**src/rtl/race_pkg.sv**
```systemverilog
// ---------------------------------------------------------------------------
// Module : race_pkg
// Brief  : State encoding shared by the race start sequencer.
// Rev    : 1.0
// ---------------------------------------------------------------------------
`default_nettype none

package race_pkg;

  localparam int STATE_W = 2;

  typedef enum logic [STATE_W-1:0] {
    ST_IDLE     = 2'd0,
    ST_COUNTING = 2'd1,
    ST_GO       = 2'd2,
    ST_RACING   = 2'd3
  } race_state_e;

endpackage

`default_nettype wire

```
**src/rtl/race_start_sequencer_step_prescaler.sv**
```systemverilog
// ---------------------------------------------------------------------------
// Module : step_prescaler
// Brief  : Divides clk into one tick every TICK_CLK_COUNT enabled cycles.
// Rev    : 1.0
// ---------------------------------------------------------------------------
`default_nettype none

module step_prescaler #(
  parameter int TICK_CLK_COUNT = 50000000
) (
  input  logic clk,
  input  logic reset,
  input  logic clear,
  input  logic enable,
  output logic tick
);

  localparam int PW = $clog2(TICK_CLK_COUNT);
  localparam logic [PW-1:0] LAST = PW'(TICK_CLK_COUNT - 1);

  logic [PW-1:0] count_q;
  logic [PW-1:0] count_d;

  // Clear wins over enable so an aborted step can never produce a tick.
  assign tick = enable && !clear && (count_q == LAST);

  always_comb begin
    count_d = count_q;
    if (clear) begin
      count_d = '0;
    end else if (enable) begin
      count_d = (count_q == LAST) ? '0 : count_q + 1'b1;
    end
  end

  always_ff @(posedge clk) begin
    if (reset) begin
      count_q <= '0;
    end else begin
      count_q <= count_d;
    end
  end

endmodule

`default_nettype wire

```
**src/rtl/race_start_sequencer.sv**
```systemverilog
// ---------------------------------------------------------------------------
// Module : race_start_sequencer
// Brief  : Lobby controller: waits for ready players, counts down, strobes go.
// Rev    : 1.0
// ---------------------------------------------------------------------------
`default_nettype none

module race_start_sequencer
  import race_pkg::*;
#(
  parameter int N_PLAYERS        = 4,
  parameter int MIN_READY        = 4,
  parameter int TICK_CLK_COUNT   = 50000000,
  parameter int COUNT_START      = 7,
  parameter int CNT_W            = 3,
  parameter int ABORT_ON_UNREADY = 1
) (
  input  logic                             clk,
  input  logic                             reset,
  input  logic [N_PLAYERS-1:0]             ready,
  input  logic                             race_over,
  output logic                             is_in_menu,
  output logic [CNT_W-1:0]                 countdown,
  output logic                             go,
  output logic                             activity,
  output logic [$clog2(N_PLAYERS+1)-1:0]   ready_count
);

  localparam int RC_W = $clog2(N_PLAYERS + 1);
  localparam logic [RC_W-1:0]  MIN_READY_C   = RC_W'(MIN_READY);
  localparam logic [CNT_W-1:0] COUNT_START_C = CNT_W'(COUNT_START);

  if (MIN_READY < 1 || MIN_READY > N_PLAYERS) begin : g_bad_min_ready
    $error("MIN_READY must be in 1..N_PLAYERS");
  end
  if (COUNT_START < 1 || COUNT_START > (2**CNT_W) - 1) begin : g_bad_count_start
    $error("COUNT_START must be in 1..2**CNT_W-1");
  end
  if (TICK_CLK_COUNT < 2) begin : g_bad_tick
    $error("TICK_CLK_COUNT must be at least 2");
  end

  function automatic logic [RC_W-1:0] popcount(input logic [N_PLAYERS-1:0] v);
    logic [RC_W-1:0] n;
    n = '0;
    for (int i = 0; i < N_PLAYERS; i++) begin
      n = n + RC_W'(v[i]);
    end
    return n;
  endfunction

  race_state_e      state_q, state_d;
  logic [CNT_W-1:0] countdown_q, countdown_d;
  logic             go_q, go_d;
  logic             activity_q, activity_d;
  logic             in_menu_q, in_menu_d;
  logic             enough_ready;
  logic             abort;
  logic             tick;

  assign ready_count  = popcount(ready);
  assign enough_ready = (ready_count >= MIN_READY_C);
  assign abort        = (ABORT_ON_UNREADY != 0) && (state_q == ST_COUNTING) && !enough_ready;

  step_prescaler #(
    .TICK_CLK_COUNT(TICK_CLK_COUNT)
  ) u_prescaler (
    .clk   (clk),
    .reset (reset),
    .clear ((state_q != ST_COUNTING) || abort),
    .enable(state_q == ST_COUNTING),
    .tick  (tick)
  );

  always_comb begin
    state_d     = state_q;
    countdown_d = countdown_q;
    go_d        = 1'b0;
    activity_d  = 1'b0;
    in_menu_d   = in_menu_q;
    case (state_q)
      ST_IDLE: begin
        in_menu_d   = 1'b1;
        countdown_d = '0;
        if (enough_ready) begin
          state_d     = ST_COUNTING;
          countdown_d = COUNT_START_C;
        end
      end
      ST_COUNTING: begin
        if (abort) begin
          state_d     = ST_IDLE;
          countdown_d = '0;
        end else if (tick) begin
          activity_d = 1'b1;
          if (countdown_q > CNT_W'(1)) begin
            countdown_d = countdown_q - 1'b1;
          end else begin
            state_d     = ST_GO;
            countdown_d = '0;
            go_d        = 1'b1;
            in_menu_d   = 1'b0;
          end
        end
      end
      ST_GO: begin
        state_d   = ST_RACING;
        in_menu_d = 1'b0;
      end
      ST_RACING: begin
        if (race_over) begin
          state_d     = ST_IDLE;
          in_menu_d   = 1'b1;
          countdown_d = '0;
        end
      end
      default: begin
        state_d     = ST_IDLE;
        in_menu_d   = 1'b1;
        countdown_d = '0;
      end
    endcase
  end

  always_ff @(posedge clk) begin
    if (reset) begin
      state_q     <= ST_IDLE;
      countdown_q <= '0;
      go_q        <= 1'b0;
      activity_q  <= 1'b0;
      in_menu_q   <= 1'b1;
    end else begin
      state_q     <= state_d;
      countdown_q <= countdown_d;
      go_q        <= go_d;
      activity_q  <= activity_d;
      in_menu_q   <= in_menu_d;
    end
  end

  assign is_in_menu = in_menu_q;
  assign countdown  = countdown_q;
  assign go         = go_q;
  assign activity   = activity_q;

endmodule

`default_nettype wire

```
**config.mk**
```make
export PLATFORM = asap7
export DESIGN_NAME = race_start_sequencer
export DESIGN_NICKNAME = d
export VERILOG_FILES = /design/src/rtl/race_pkg.sv /design/src/rtl/race_start_sequencer_step_prescaler.sv /design/src/rtl/race_start_sequencer.sv
export SDC_FILE = /design/constraint.sdc
export NUM_CORES = 1
export LEC_CHECK = 0
export BUFFER_PORTS_ARGS = -buffer_cell BUFx2_ASAP7_75t_R
export CAP_MARGIN = 20
export CORE_MARGIN = 2
export CORE_UTILIZATION = 41
export CORNER = TC
export DETAILED_ROUTE_END_ITERATION = 12
export SLEW_MARGIN = 30
export SYNTH_ARGS = -nofsm -noshare
export SYNTH_HDL_FRONTEND = slang
export SYNTH_SLANG_ARGS = --single-unit
```
**constraint.sdc**
```tcl
# times in ps, capacitances in fF
create_clock -name clk -period 720 [get_ports clk]
set_clock_uncertainty 10 [all_clocks]
set_input_delay 36 -clock clk [delete_from_list [all_inputs] [get_ports clk]]
set_output_delay 36 -clock clk [all_outputs]
set_load 1 [all_outputs]
```
# After elaboration in Yosys (flattened, before gate mapping)
# Cells that the tools add are included.
[totals]
output_inout_bits = 9
register_bits = 34
in_bits = 7
[classes]
bitwise_logic = 2
n_reduce_logical = 14
mux = 20
n_eq_ne = 12
add_sub_neg = 5
n_lt_le_gt_ge = 2
[op_table]
columns = ["cell", "count"]
rows = [
  ["26-bit by 1-bit adder with 26-bit output, second input constant", 1],
  ["26-bit equality test, second input constant", 1],
  ["26-bit two-way mux", 1],
  ["3-bit two-way mux", 5],
  ["2-bit two-way mux", 5],
  ["2-bit inequality test, second input constant", 5],
  ["3-bit case mux with 3 select lines", 1],
  ["2-bit case mux with 4 select lines", 1],
  ["4-bit AND reduction", 2],
  ["1-bit two-way mux", 6],
  ["3-bit inequality test, second input constant", 2],
  ["2-bit equality test, second input constant", 2],
  ["1-bit case mux with 4 select lines", 1],
  ["4-bit OR reduction", 1],
  ["2-bit by 1-bit adder with 3-bit output", 1],
  ["3-bit by 1-bit adder with 3-bit output", 1],
  ["3-bit greater-or-equal comparator, second input constant", 1],
  ["3-bit by 1-bit greater-than comparator with 1-bit output, second input constant", 1],
  ["1-bit logical AND", 3],
  ["3-bit AND reduction", 1],
  ["3-bit nonzero test", 1],
  ["3-bit OR reduction", 1],
  ["3-bit by 1-bit subtractor with 3-bit output, second input constant", 1],
  ["1-bit by 1-bit adder with 2-bit output", 1],
  ["other kinds (7)", 9],
]

# Depth between registers and ports, before layout
# Gate-level depths: netlist of the first run.
[depth]
word_depth = 13
depth_mapped = 7
mapped_depth_nobuf = 6

# By module
# From an unflattened synthesis of the first run, not the netlist that was laid out.
[hier_totals]
cells_unflattened = 195
area_unflattened_um2 = 25.748
[by_module_without_submodules]
columns = ["mod", "cells_per_inst", "area_per_inst_um2", "seq_area_each_um2", "n_inst"]
rows = [
  ["step_prescaler", 135, 18.385, 7.582, 1],
  ["race_start_sequencer", 60, 7.363, 2.333, 1],
]

# Worst setup path after synthesis of the first run
# OpenSTA, ideal clock, no wires.
[synth_path]
path_type = "register to register"
start = "reg u_prescaler.count_q[0]"
end = "reg u_prescaler.count_q[20]"
period_less_slack_ps = 324.3
setup_time_ps = 14.9
required_time_ps = 695.1
path_buffers = 1
path_slack_ps = 395.7
stages_incl_launch_ff = 7
arrival_time_ps = 299.4
path_cell_list = "DFFHQNx1 OR4x2 OR5x1 BUFx6f OR4x1 XOR2x2 AND2x4"
[synth_between]
elab_chain_len = 2
word_cells_on_any_way = 3
classes_between = "1 x add/sub; 1 x eq/ne; 1 x mux"
[synth_lines]
columns = ["element", "line_no", "source"]
rows = [
  ["start: declaration", "race_start_sequencer_step_prescaler.sv:21", "logic [PW-1:0] count_q;"],
  ["start signal: assignment", "race_start_sequencer_step_prescaler.sv:40", "count_q <= count_d;"],
  ["26-bit by 1-bit adder with 26-bit output or 26-bit equality test (tied branches)", "race_start_sequencer_step_prescaler.sv:32", "count_d = (count_q == LAST) ? '0 : count_q + 1'b1;"],
  ["26-bit two-way mux (*)", "race_start_sequencer_step_prescaler.sv:32", ""],
]
# Mark *: on every way between the ends. The rest lies on a longest branch, timed or not.
# A chain may end at the register's enable or synchronous reset.

# Worst setup path in the final report of the first run
[layout_path]
start = "reg u_prescaler.count_q[1]"
end = "reg u_prescaler.count_q[20]"
# Same word-level chain as after synthesis.

==> results.md, run 1 <==
- Core Rows: 29
- Most frequent cell after synthesis: DFFHQNx1
- Area growth syn-to-layout: 10.59%
- Overall power: approximately 0.09 mW
- GR Util M4: around 1.4%
- Busiest grt layer: M2
- Final wirelength: ~460 µm
- Clock sinks: 34
- CP max-delay cell: OR5x1
- Multi-input logic area: about 16 µm²
- Via count: 1802
- H-tree depth: 2
- HPWL Detailed: ~350 µm
- Max Cap Viol: 0
- Slew Viols, Final: 0
- Clock power share: between 30% and 40%
- Hold Crit Depth: 3
- Crit. End Element: flip-flop
- Register area: slightly below 10 µm²
- Distinct cell type count of the synthesized netlist: 32
- Critical path's top delay family: simple AND/OR/NAND/NOR gates
- Crit path max fanout: 11
- CP required: about 750 ps
- Largest net degree at the start of global routing: 17
- Root Buffer: BUFx2
- Hold_ws: between 3 and 4 ps
- Worst hold endpoint: state_q[1]
- Placed insts: between 200 and 300
- Mapped Nets: about 210
- Cell area after layout: roughly 30 µm²
- Remaining global-route overflow: 0
- Combinational power share: 6.6%
- Worst VDD drop: roughly 0.6 mV
- Die Width: between 10 and 15 µm
- Port Buffers: 15
- Synth area leader: DFFHQNx1
- Max Freq: around 2800 MHz
- YS warnings: 1
- Final GP Congestion: about 0.56
- CTS clock-pin slew for the worst setup and hold paths: around 33 ps
- Worst-margin pin slew: between 100 and 150 ps
- Setup violators final: 0
- Max clock buf depth: 2
- Netlist Area Pre-Place: 26.99 µm²
- Final nets: 229
- Worst path cell trace: OR4x2 > OR5x1 > OR4x1 > XOR2x2 > AND2x4
- Clock buffer count from CTS: 5
- #FFs+latches synth: 34
- Iteration-0 DRC Markers: 47
- Min-delay src: race_over
- DRC errors left: 0
- Synth area leaders: DFFHQNx1 37%, AND2x2 6.2%, XOR2x2 5.3%
- M3 global-route usage: 7.098%
- Crit path time final: 359.3 ps
- Fillcell total: 322
- Worst path arrival time: approximately 400 ps
- Switch share: about a quarter
- Reg2reg setup slack: between 300 and 400 ps
- Top_reg_cell synth: DFFHQNx1
- Final antenna-violating net count: 0
- R2r worst-path depth: 5
- Outcome: completed
- Routed vias/inst: 6.436
- Register area share after synthesis: a little under two fifths
- Top-area cell type share of the netlist area: between 30% and 40%
- Post-synth top cells: 34 x DFFHQNx1, 19 x AND2x2, 17 x INVx1, 16 x OR3x1, 13 x AND3x1
- Clk Latency, worst-skew pair: roughly 53 ps
- Fraction of layout cells with a size suffix above 1: between 30% and 40%
- Max_slew headroom: just under 70%
- Hold Path Class: input port to flip-flop
- Crit path kind: flip-flop to flip-flop
- RSZ-0062 raised after global routing: false
- Final Hold Viols: 0
- Leakage: 26.66 nW
- Seq pwr share: around three fifths
- Initial Utilization: between 40 and 50%
- M2 usage: under 10%
- Die ar.: roughly 150 µm²
- Syn Inst Count: just over 200
- Period utilization: 49.90%
- Core area: 63.00 µm²
- Vias in the first global route: 1689
- # diodes: 0
- Biggest cell delay along the critical path: 85 ps
- Worst r2r dst: u_prescaler.count_q[20]
- Total Neg Setup Slack: 0 ps
- WL/cell: around 1.7 µm
- Async set or reset register ratio after synthesis: 0%
- CTS tree: built
- Crit start category: flip-flop
- Logic depth of the worst path, buffers included: 5
- P_sw: 0.02227 mW
- Dpl cell area: approximately 29 µm²
- P per Cell Area: slightly above 3000 nW/µm²
- Final std cells w/o fill: 280
- CP Buf/Inv Count: 0
- Ports: 16
- GRT Total Usage: approximately 4.0%
- First-pass GRT wire length: 775 µm
- Avg Cell Area, Syn: ~0.13 µm²
- Int Pwr: 0.06919 mW
- Die Ht: around 12 µm
- Drt pass-1 iters: 4
- R2R Path Start: u_prescaler.count_q[1]
- Setup bufs post-CTS: 0
[placed cells by master, fill, tap and decap left out, drive strengths merged, types with 2 or more instances in the layout]
| cell | synthesis | final |
|---|---|---|
| DFFHQN | 34 | 34 |
| BUF | 7 | 23 |
| AND2 | 20 | 20 |
| INV | 17 | 18 |
| OR3 | 16 | 16 |
| AND3 | 15 | 15 |
| OR4 | 12 | 12 |
| NAND2 | 11 | 11 |
| OR2 | 10 | 10 |
| OR5 | 9 | 9 |
| XOR2 | 9 | 9 |
| OAI21 | 8 | 8 |
| NOR2 | 7 | 7 |
| XNOR2 | 6 | 6 |
| AO21 | 5 | 5 |
| OA21 | 3 | 3 |
| AND4 | 2 | 2 |
| AND5 | 2 | 2 |
| AOI211 | 2 | 2 |
| OA211 | 2 | 2 |
[sequential cells by signal, indices dropped and copies added (netlist names)]
name / flops
u_prescaler.count_q: 26
countdown: 3
activity: 1
state_q: 2
is_in_menu: 1
go: 1
[power by group through the flow]
| stage | combinational [mW] | sequential, mW | clock (mW) |
|---|---|---|---|
| floorplan | 0.00392 | 0.0586 | 0 |
| global placement | 0.00596 | 0.0587 | 0 |
| detailed placement | 0.00596 | 0.0586 | 0 |
| CTS | 0.00606 | 0.0561 | 0.0297 |
| global route | 0.00632 | 0.0561 | 0.0315 |
| finish | 0.00603 | 0.0561 | 0.0293 |
[worst max-delay path by stage]
stage | start | endpoint | slack, ps
CTS | u_prescaler.count_q[0] | u_prescaler.count_q[18] | 362
global route | u_prescaler.count_q[0] | u_prescaler.count_q[18] | 353
global placement | ready[0] | u_prescaler.count_q[17] | 348
floorplan | u_prescaler.count_q[0] | u_prescaler.count_q[20] | 396
finish | u_prescaler.count_q[1] | u_prescaler.count_q[20] | 361
detailed placement | ready[0] | u_prescaler.count_q[17] | 340
[per-stage QoR]
stage	worst slack [ps]	utilization, %
after floorplan	395.7	-
after global placement	348.1	46.33
after detailed placement	339.7	46.33
after CTS	361.8	47.37
after global routing	353.1	47.37
final	360.7	47.37
[tightest hold or removal path: stages]
cell     delay (ps)
BUFx2            15
AO21x1           22
AOI21x1          11
[timing repair]
| item | CTS | global route |
|---|---|---|
| gates resized for setup | 0 | 0 |
| hold buffers | 1 | 0 |
| endpoints found under the hold margin | 3 | 0 |
| endpoints found under the setup margin | 0 | 0 |
[per-layer routing]
| layer | part of all wire [%] | wire, µm |
|---|---|---|
| M2 | 43 | 201 |
| M3 | 45 | 210 |
| M4 | 7.1 | 33 |
| M5 | 3.9 | 18 |
| M6 | 0 | 0 |
| M7 | 0 | 0 |
[cell families after synthesis]
| logic type | Yosys count | synth area share, % |
|---|---|---|
| and+or+nand+nor | 104 | 36.09 |
| adders and majority gates | 1 | 0.7563 |
| buffers and inverters | 24 | 4.916 |
| AOI/OAI and AO/OA | 27 | 12.59 |
| xor gates and xnor gates | 15 | 8.914 |
| DFF | 34 | 36.74 |
[area by class of cell]
class,count,area share (%)
clock buffer,7,1.710
timing repair buffer,16,3.908
clock inverter,1,0.2443
tap,58,5.667
multi-input combinational,147,52.76
sequential,34,33.22
inverter,17,2.491
No activity file was read; power rests on OpenSTA's default activity.
==> run 2, diff against run 1 <==
ABC_AREA = 1   (was not set)
clock period = 339 ps   (was 720 ps; I/O delays follow)
==> results.md, run 2 <==
- Outcome: completed
- CP required: 371 ps
- Drt pass-1 iters: 2
- Most frequent cells in the layout: 43 x INVx1, 35 x NOR2x1, 34 x DFFHQNx1, 31 x NAND2x1, 23 x BUFx2
- Period utilization: just over 90%
- Largest net degree at the start of global routing: 14
- Most frequent cell after synthesis: INVx1
- Crit start category: flip-flop
- Mapped Nets: 275
- Leakage: 29.81 nW
- Int Pwr: ~0.15 mW
- Initial Utilization: 42.34%
- Hold buffers post-CTS: 3
- Top reg by flops: u_prescaler.count_q
- Worst VDD drop: between 1.5 and 2 mV
- Top_reg_cell synth: DFFHQNx1
- M3 WL: 232 µm
- # resized after CTS: 0
- Crit path time final: around 310 ps
- Final nets: a little under 300
- Vias in the first global route: approximately 1900
- YS warnings: 1
- Slew Viols, Final: 0
- Setup violators final: 0
- Netlist Area Pre-Place: between 30 and 40 µm²
- Clock power share: around a third
- Post-synth top cells: 43 x INVx1, 35 x NOR2x1, 34 x DFFHQNx1, 31 x NAND2x1, 18 x AND3x1
- Crit. End Element: flip-flop
- Root Buffer: BUFx2
- Syn Inst Count: about 270
- Core area: approximately 76 µm²
- Seq pwr share: around 60%
- Max clock buf depth: 2
- Highest metal used: M5
- Switch share: approximately 27%
- Max Cap Viol: 0
- Hold Path Class: input port to flip-flop
- Hold_ws: ~4.7 ps
- Register area share after synthesis: a little under a third
- Clock sinks: 34
- Die Width: roughly 13 µm
- Setup bufs post-CTS: 0
- Final wirelength: approximately 500 µm
- CTS tree: built
- Avg Cell Area, Syn: 0.1199 µm²
- M2 Routed Length: approximately 240 µm
- Final antenna-violating net count: 0
- WL/cell: approximately 1.4 µm
- Worst path arrival time: around 340 ps
- Total Neg Setup Slack: 0 ps
- Crit path max fanout: 6
- Fraction of layout cells with a size suffix above 1: roughly a quarter
- Worst-margin pin slew: roughly 72 ps
- Final Hold Viols: 0
- Async set or reset register ratio after synthesis: 0%
- HPWL Detailed: between 400 and 500 µm
- DRC errors left: 0
- CTS clock-pin slew for the worst setup and hold paths: between 30 and 40 ps
- Via count: just over 2000
- First-pass GRT wire length: about 870 µm
- Clk Latency, worst-skew pair: 54 ps
- Synth area leaders: DFFHQNx1 31%, NOR2x1 9.6%, NAND2x1 8.5%
- Combinational power share: under 10%
- H-tree depth: 2
- Die Ht: 12.83 µm
- Ports: 16
- P per Cell Area: 5609 nW/µm²
- Leading cell type in the layout, fill and taps excluded: INVx1
- WL M4: approximately 30 µm
- Iteration-0 DRC Markers: 29
- P_sw: around 0.054 mW
- Crit path kind: flip-flop to flip-flop
- RSZ-0062 raised after global routing: false
- Synth area leader: DFFHQNx1
- Port Buffers: 15
- Max_slew headroom: 77.45%
- Max Freq: 3202 MHz
- Area growth syn-to-layout: 11.12%
- Die ar.: between 150 and 200 µm²
- Top-area cell type share of the netlist area: 30.98%
- Distinct cell type count of the synthesized netlist: 29
- Final GP Congestion: roughly 0.54
- Clock buffer count from CTS: 5
- Overall power: 0.1995 mW
- Remaining global-route overflow: 0
- Max reg flops: 26
- #FFs+latches synth: 34
- Core Rows: 32
- Routed vias/inst: between 5 and 6
- GRT Total Usage: between 3 and 4%
- # diodes: 0
-- run 2: cell types whose count changed after synthesis, sizes merged, moves of 8 or more --
cell   before  now
OR5         9    0
INV        17   47
OR4        12    0
NOR2        7   42
XOR2        9    1
OR3        16    4
AOI21       1   12
AND2       20   12
NAND2      11   37
OR2        10    0
NAND3       0   12
-- run 2: worst paths after layout --
path,from,to,slack (ps),depth (start not counted)
worst max-delay path,state_q[0],u_prescaler.count_q[22],27,10
worst min-delay path,reset,state_q[1],5,4
worst max register to register,state_q[0],u_prescaler.count_q[22],27,10
worst min register to register,is_in_menu,is_in_menu,40,1
-- run 2: layer usage --
metal | GRT usage [%] | vias up
M7 | 0 | -
M6 | 0 | 0
M5 | 0.9161 | 0
M4 | 1.281 | 13
M3 | 7.445 | 63
M2 | 9.398 | 1084
M1 | - | 875
-- run 2: final cells by class --
cell class,count,area (µm²)
Clock buffer,5,0.3645
Tap cell,64,1.866
Timing Repair Buffer,24,1.837
Multi-Input combinational cell,178,19.14
Sequential cell,34,9.914
Fill cell,419,40.02
Inverter,47,2.187
Clock inverter,3,0.2479
-- run 2: stage by stage --
step	instance area, µm²	util, %	cells	setup slack, ps
global placement	34.73	45.95	344	11.12
global route	35.56	47.05	355	12.14
finish	35.56	47.05	355	26.73
detailed placement	34.73	45.95	344	4.167
CTS	35.56	47.05	355	25.26
floorplan	32.00	-	267	50.87
-- run 2: worst max-delay path, cell delays in order (launching register included) --
cell and delay (ps):
DFFHQNx1 72, INVx4 19, NAND2x2 23, NOR2x2 29
NAND2x2 29, INVx4 15, NAND3x2 24, NOR2x2 28
NAND2x2 19, NAND2x1 16, NOR2x2 12
-- run 2: power groups by stage --
stage / clock network [mW] / logic (mW) / registers, mW
finish: 0.0653 / 0.0152 / 0.119
CTS: 0.0677 / 0.0155 / 0.119
global route: 0.0716 / 0.0160 / 0.119
detailed placement: 0 / 0.0148 / 0.124
global placement: 0 / 0.0147 / 0.124
floorplan: 0 / 0.0106 / 0.124
-- run 2: cell families (layout without fill, tap and decap cells) --
family | count (synthesis) | in the layout | synth area share (%)
and+or+nand+nor | 130 | 130 | 42.37
adders and majority gates | 1 | 1 | 0.6378
DFF | 34 | 34 | 30.98
buffers and inverters | 55 | 79 | 9.203
xor gates and xnor gates | 3 | 3 | 1.503
AOI/OAI and AO/OA | 44 | 44 | 15.31
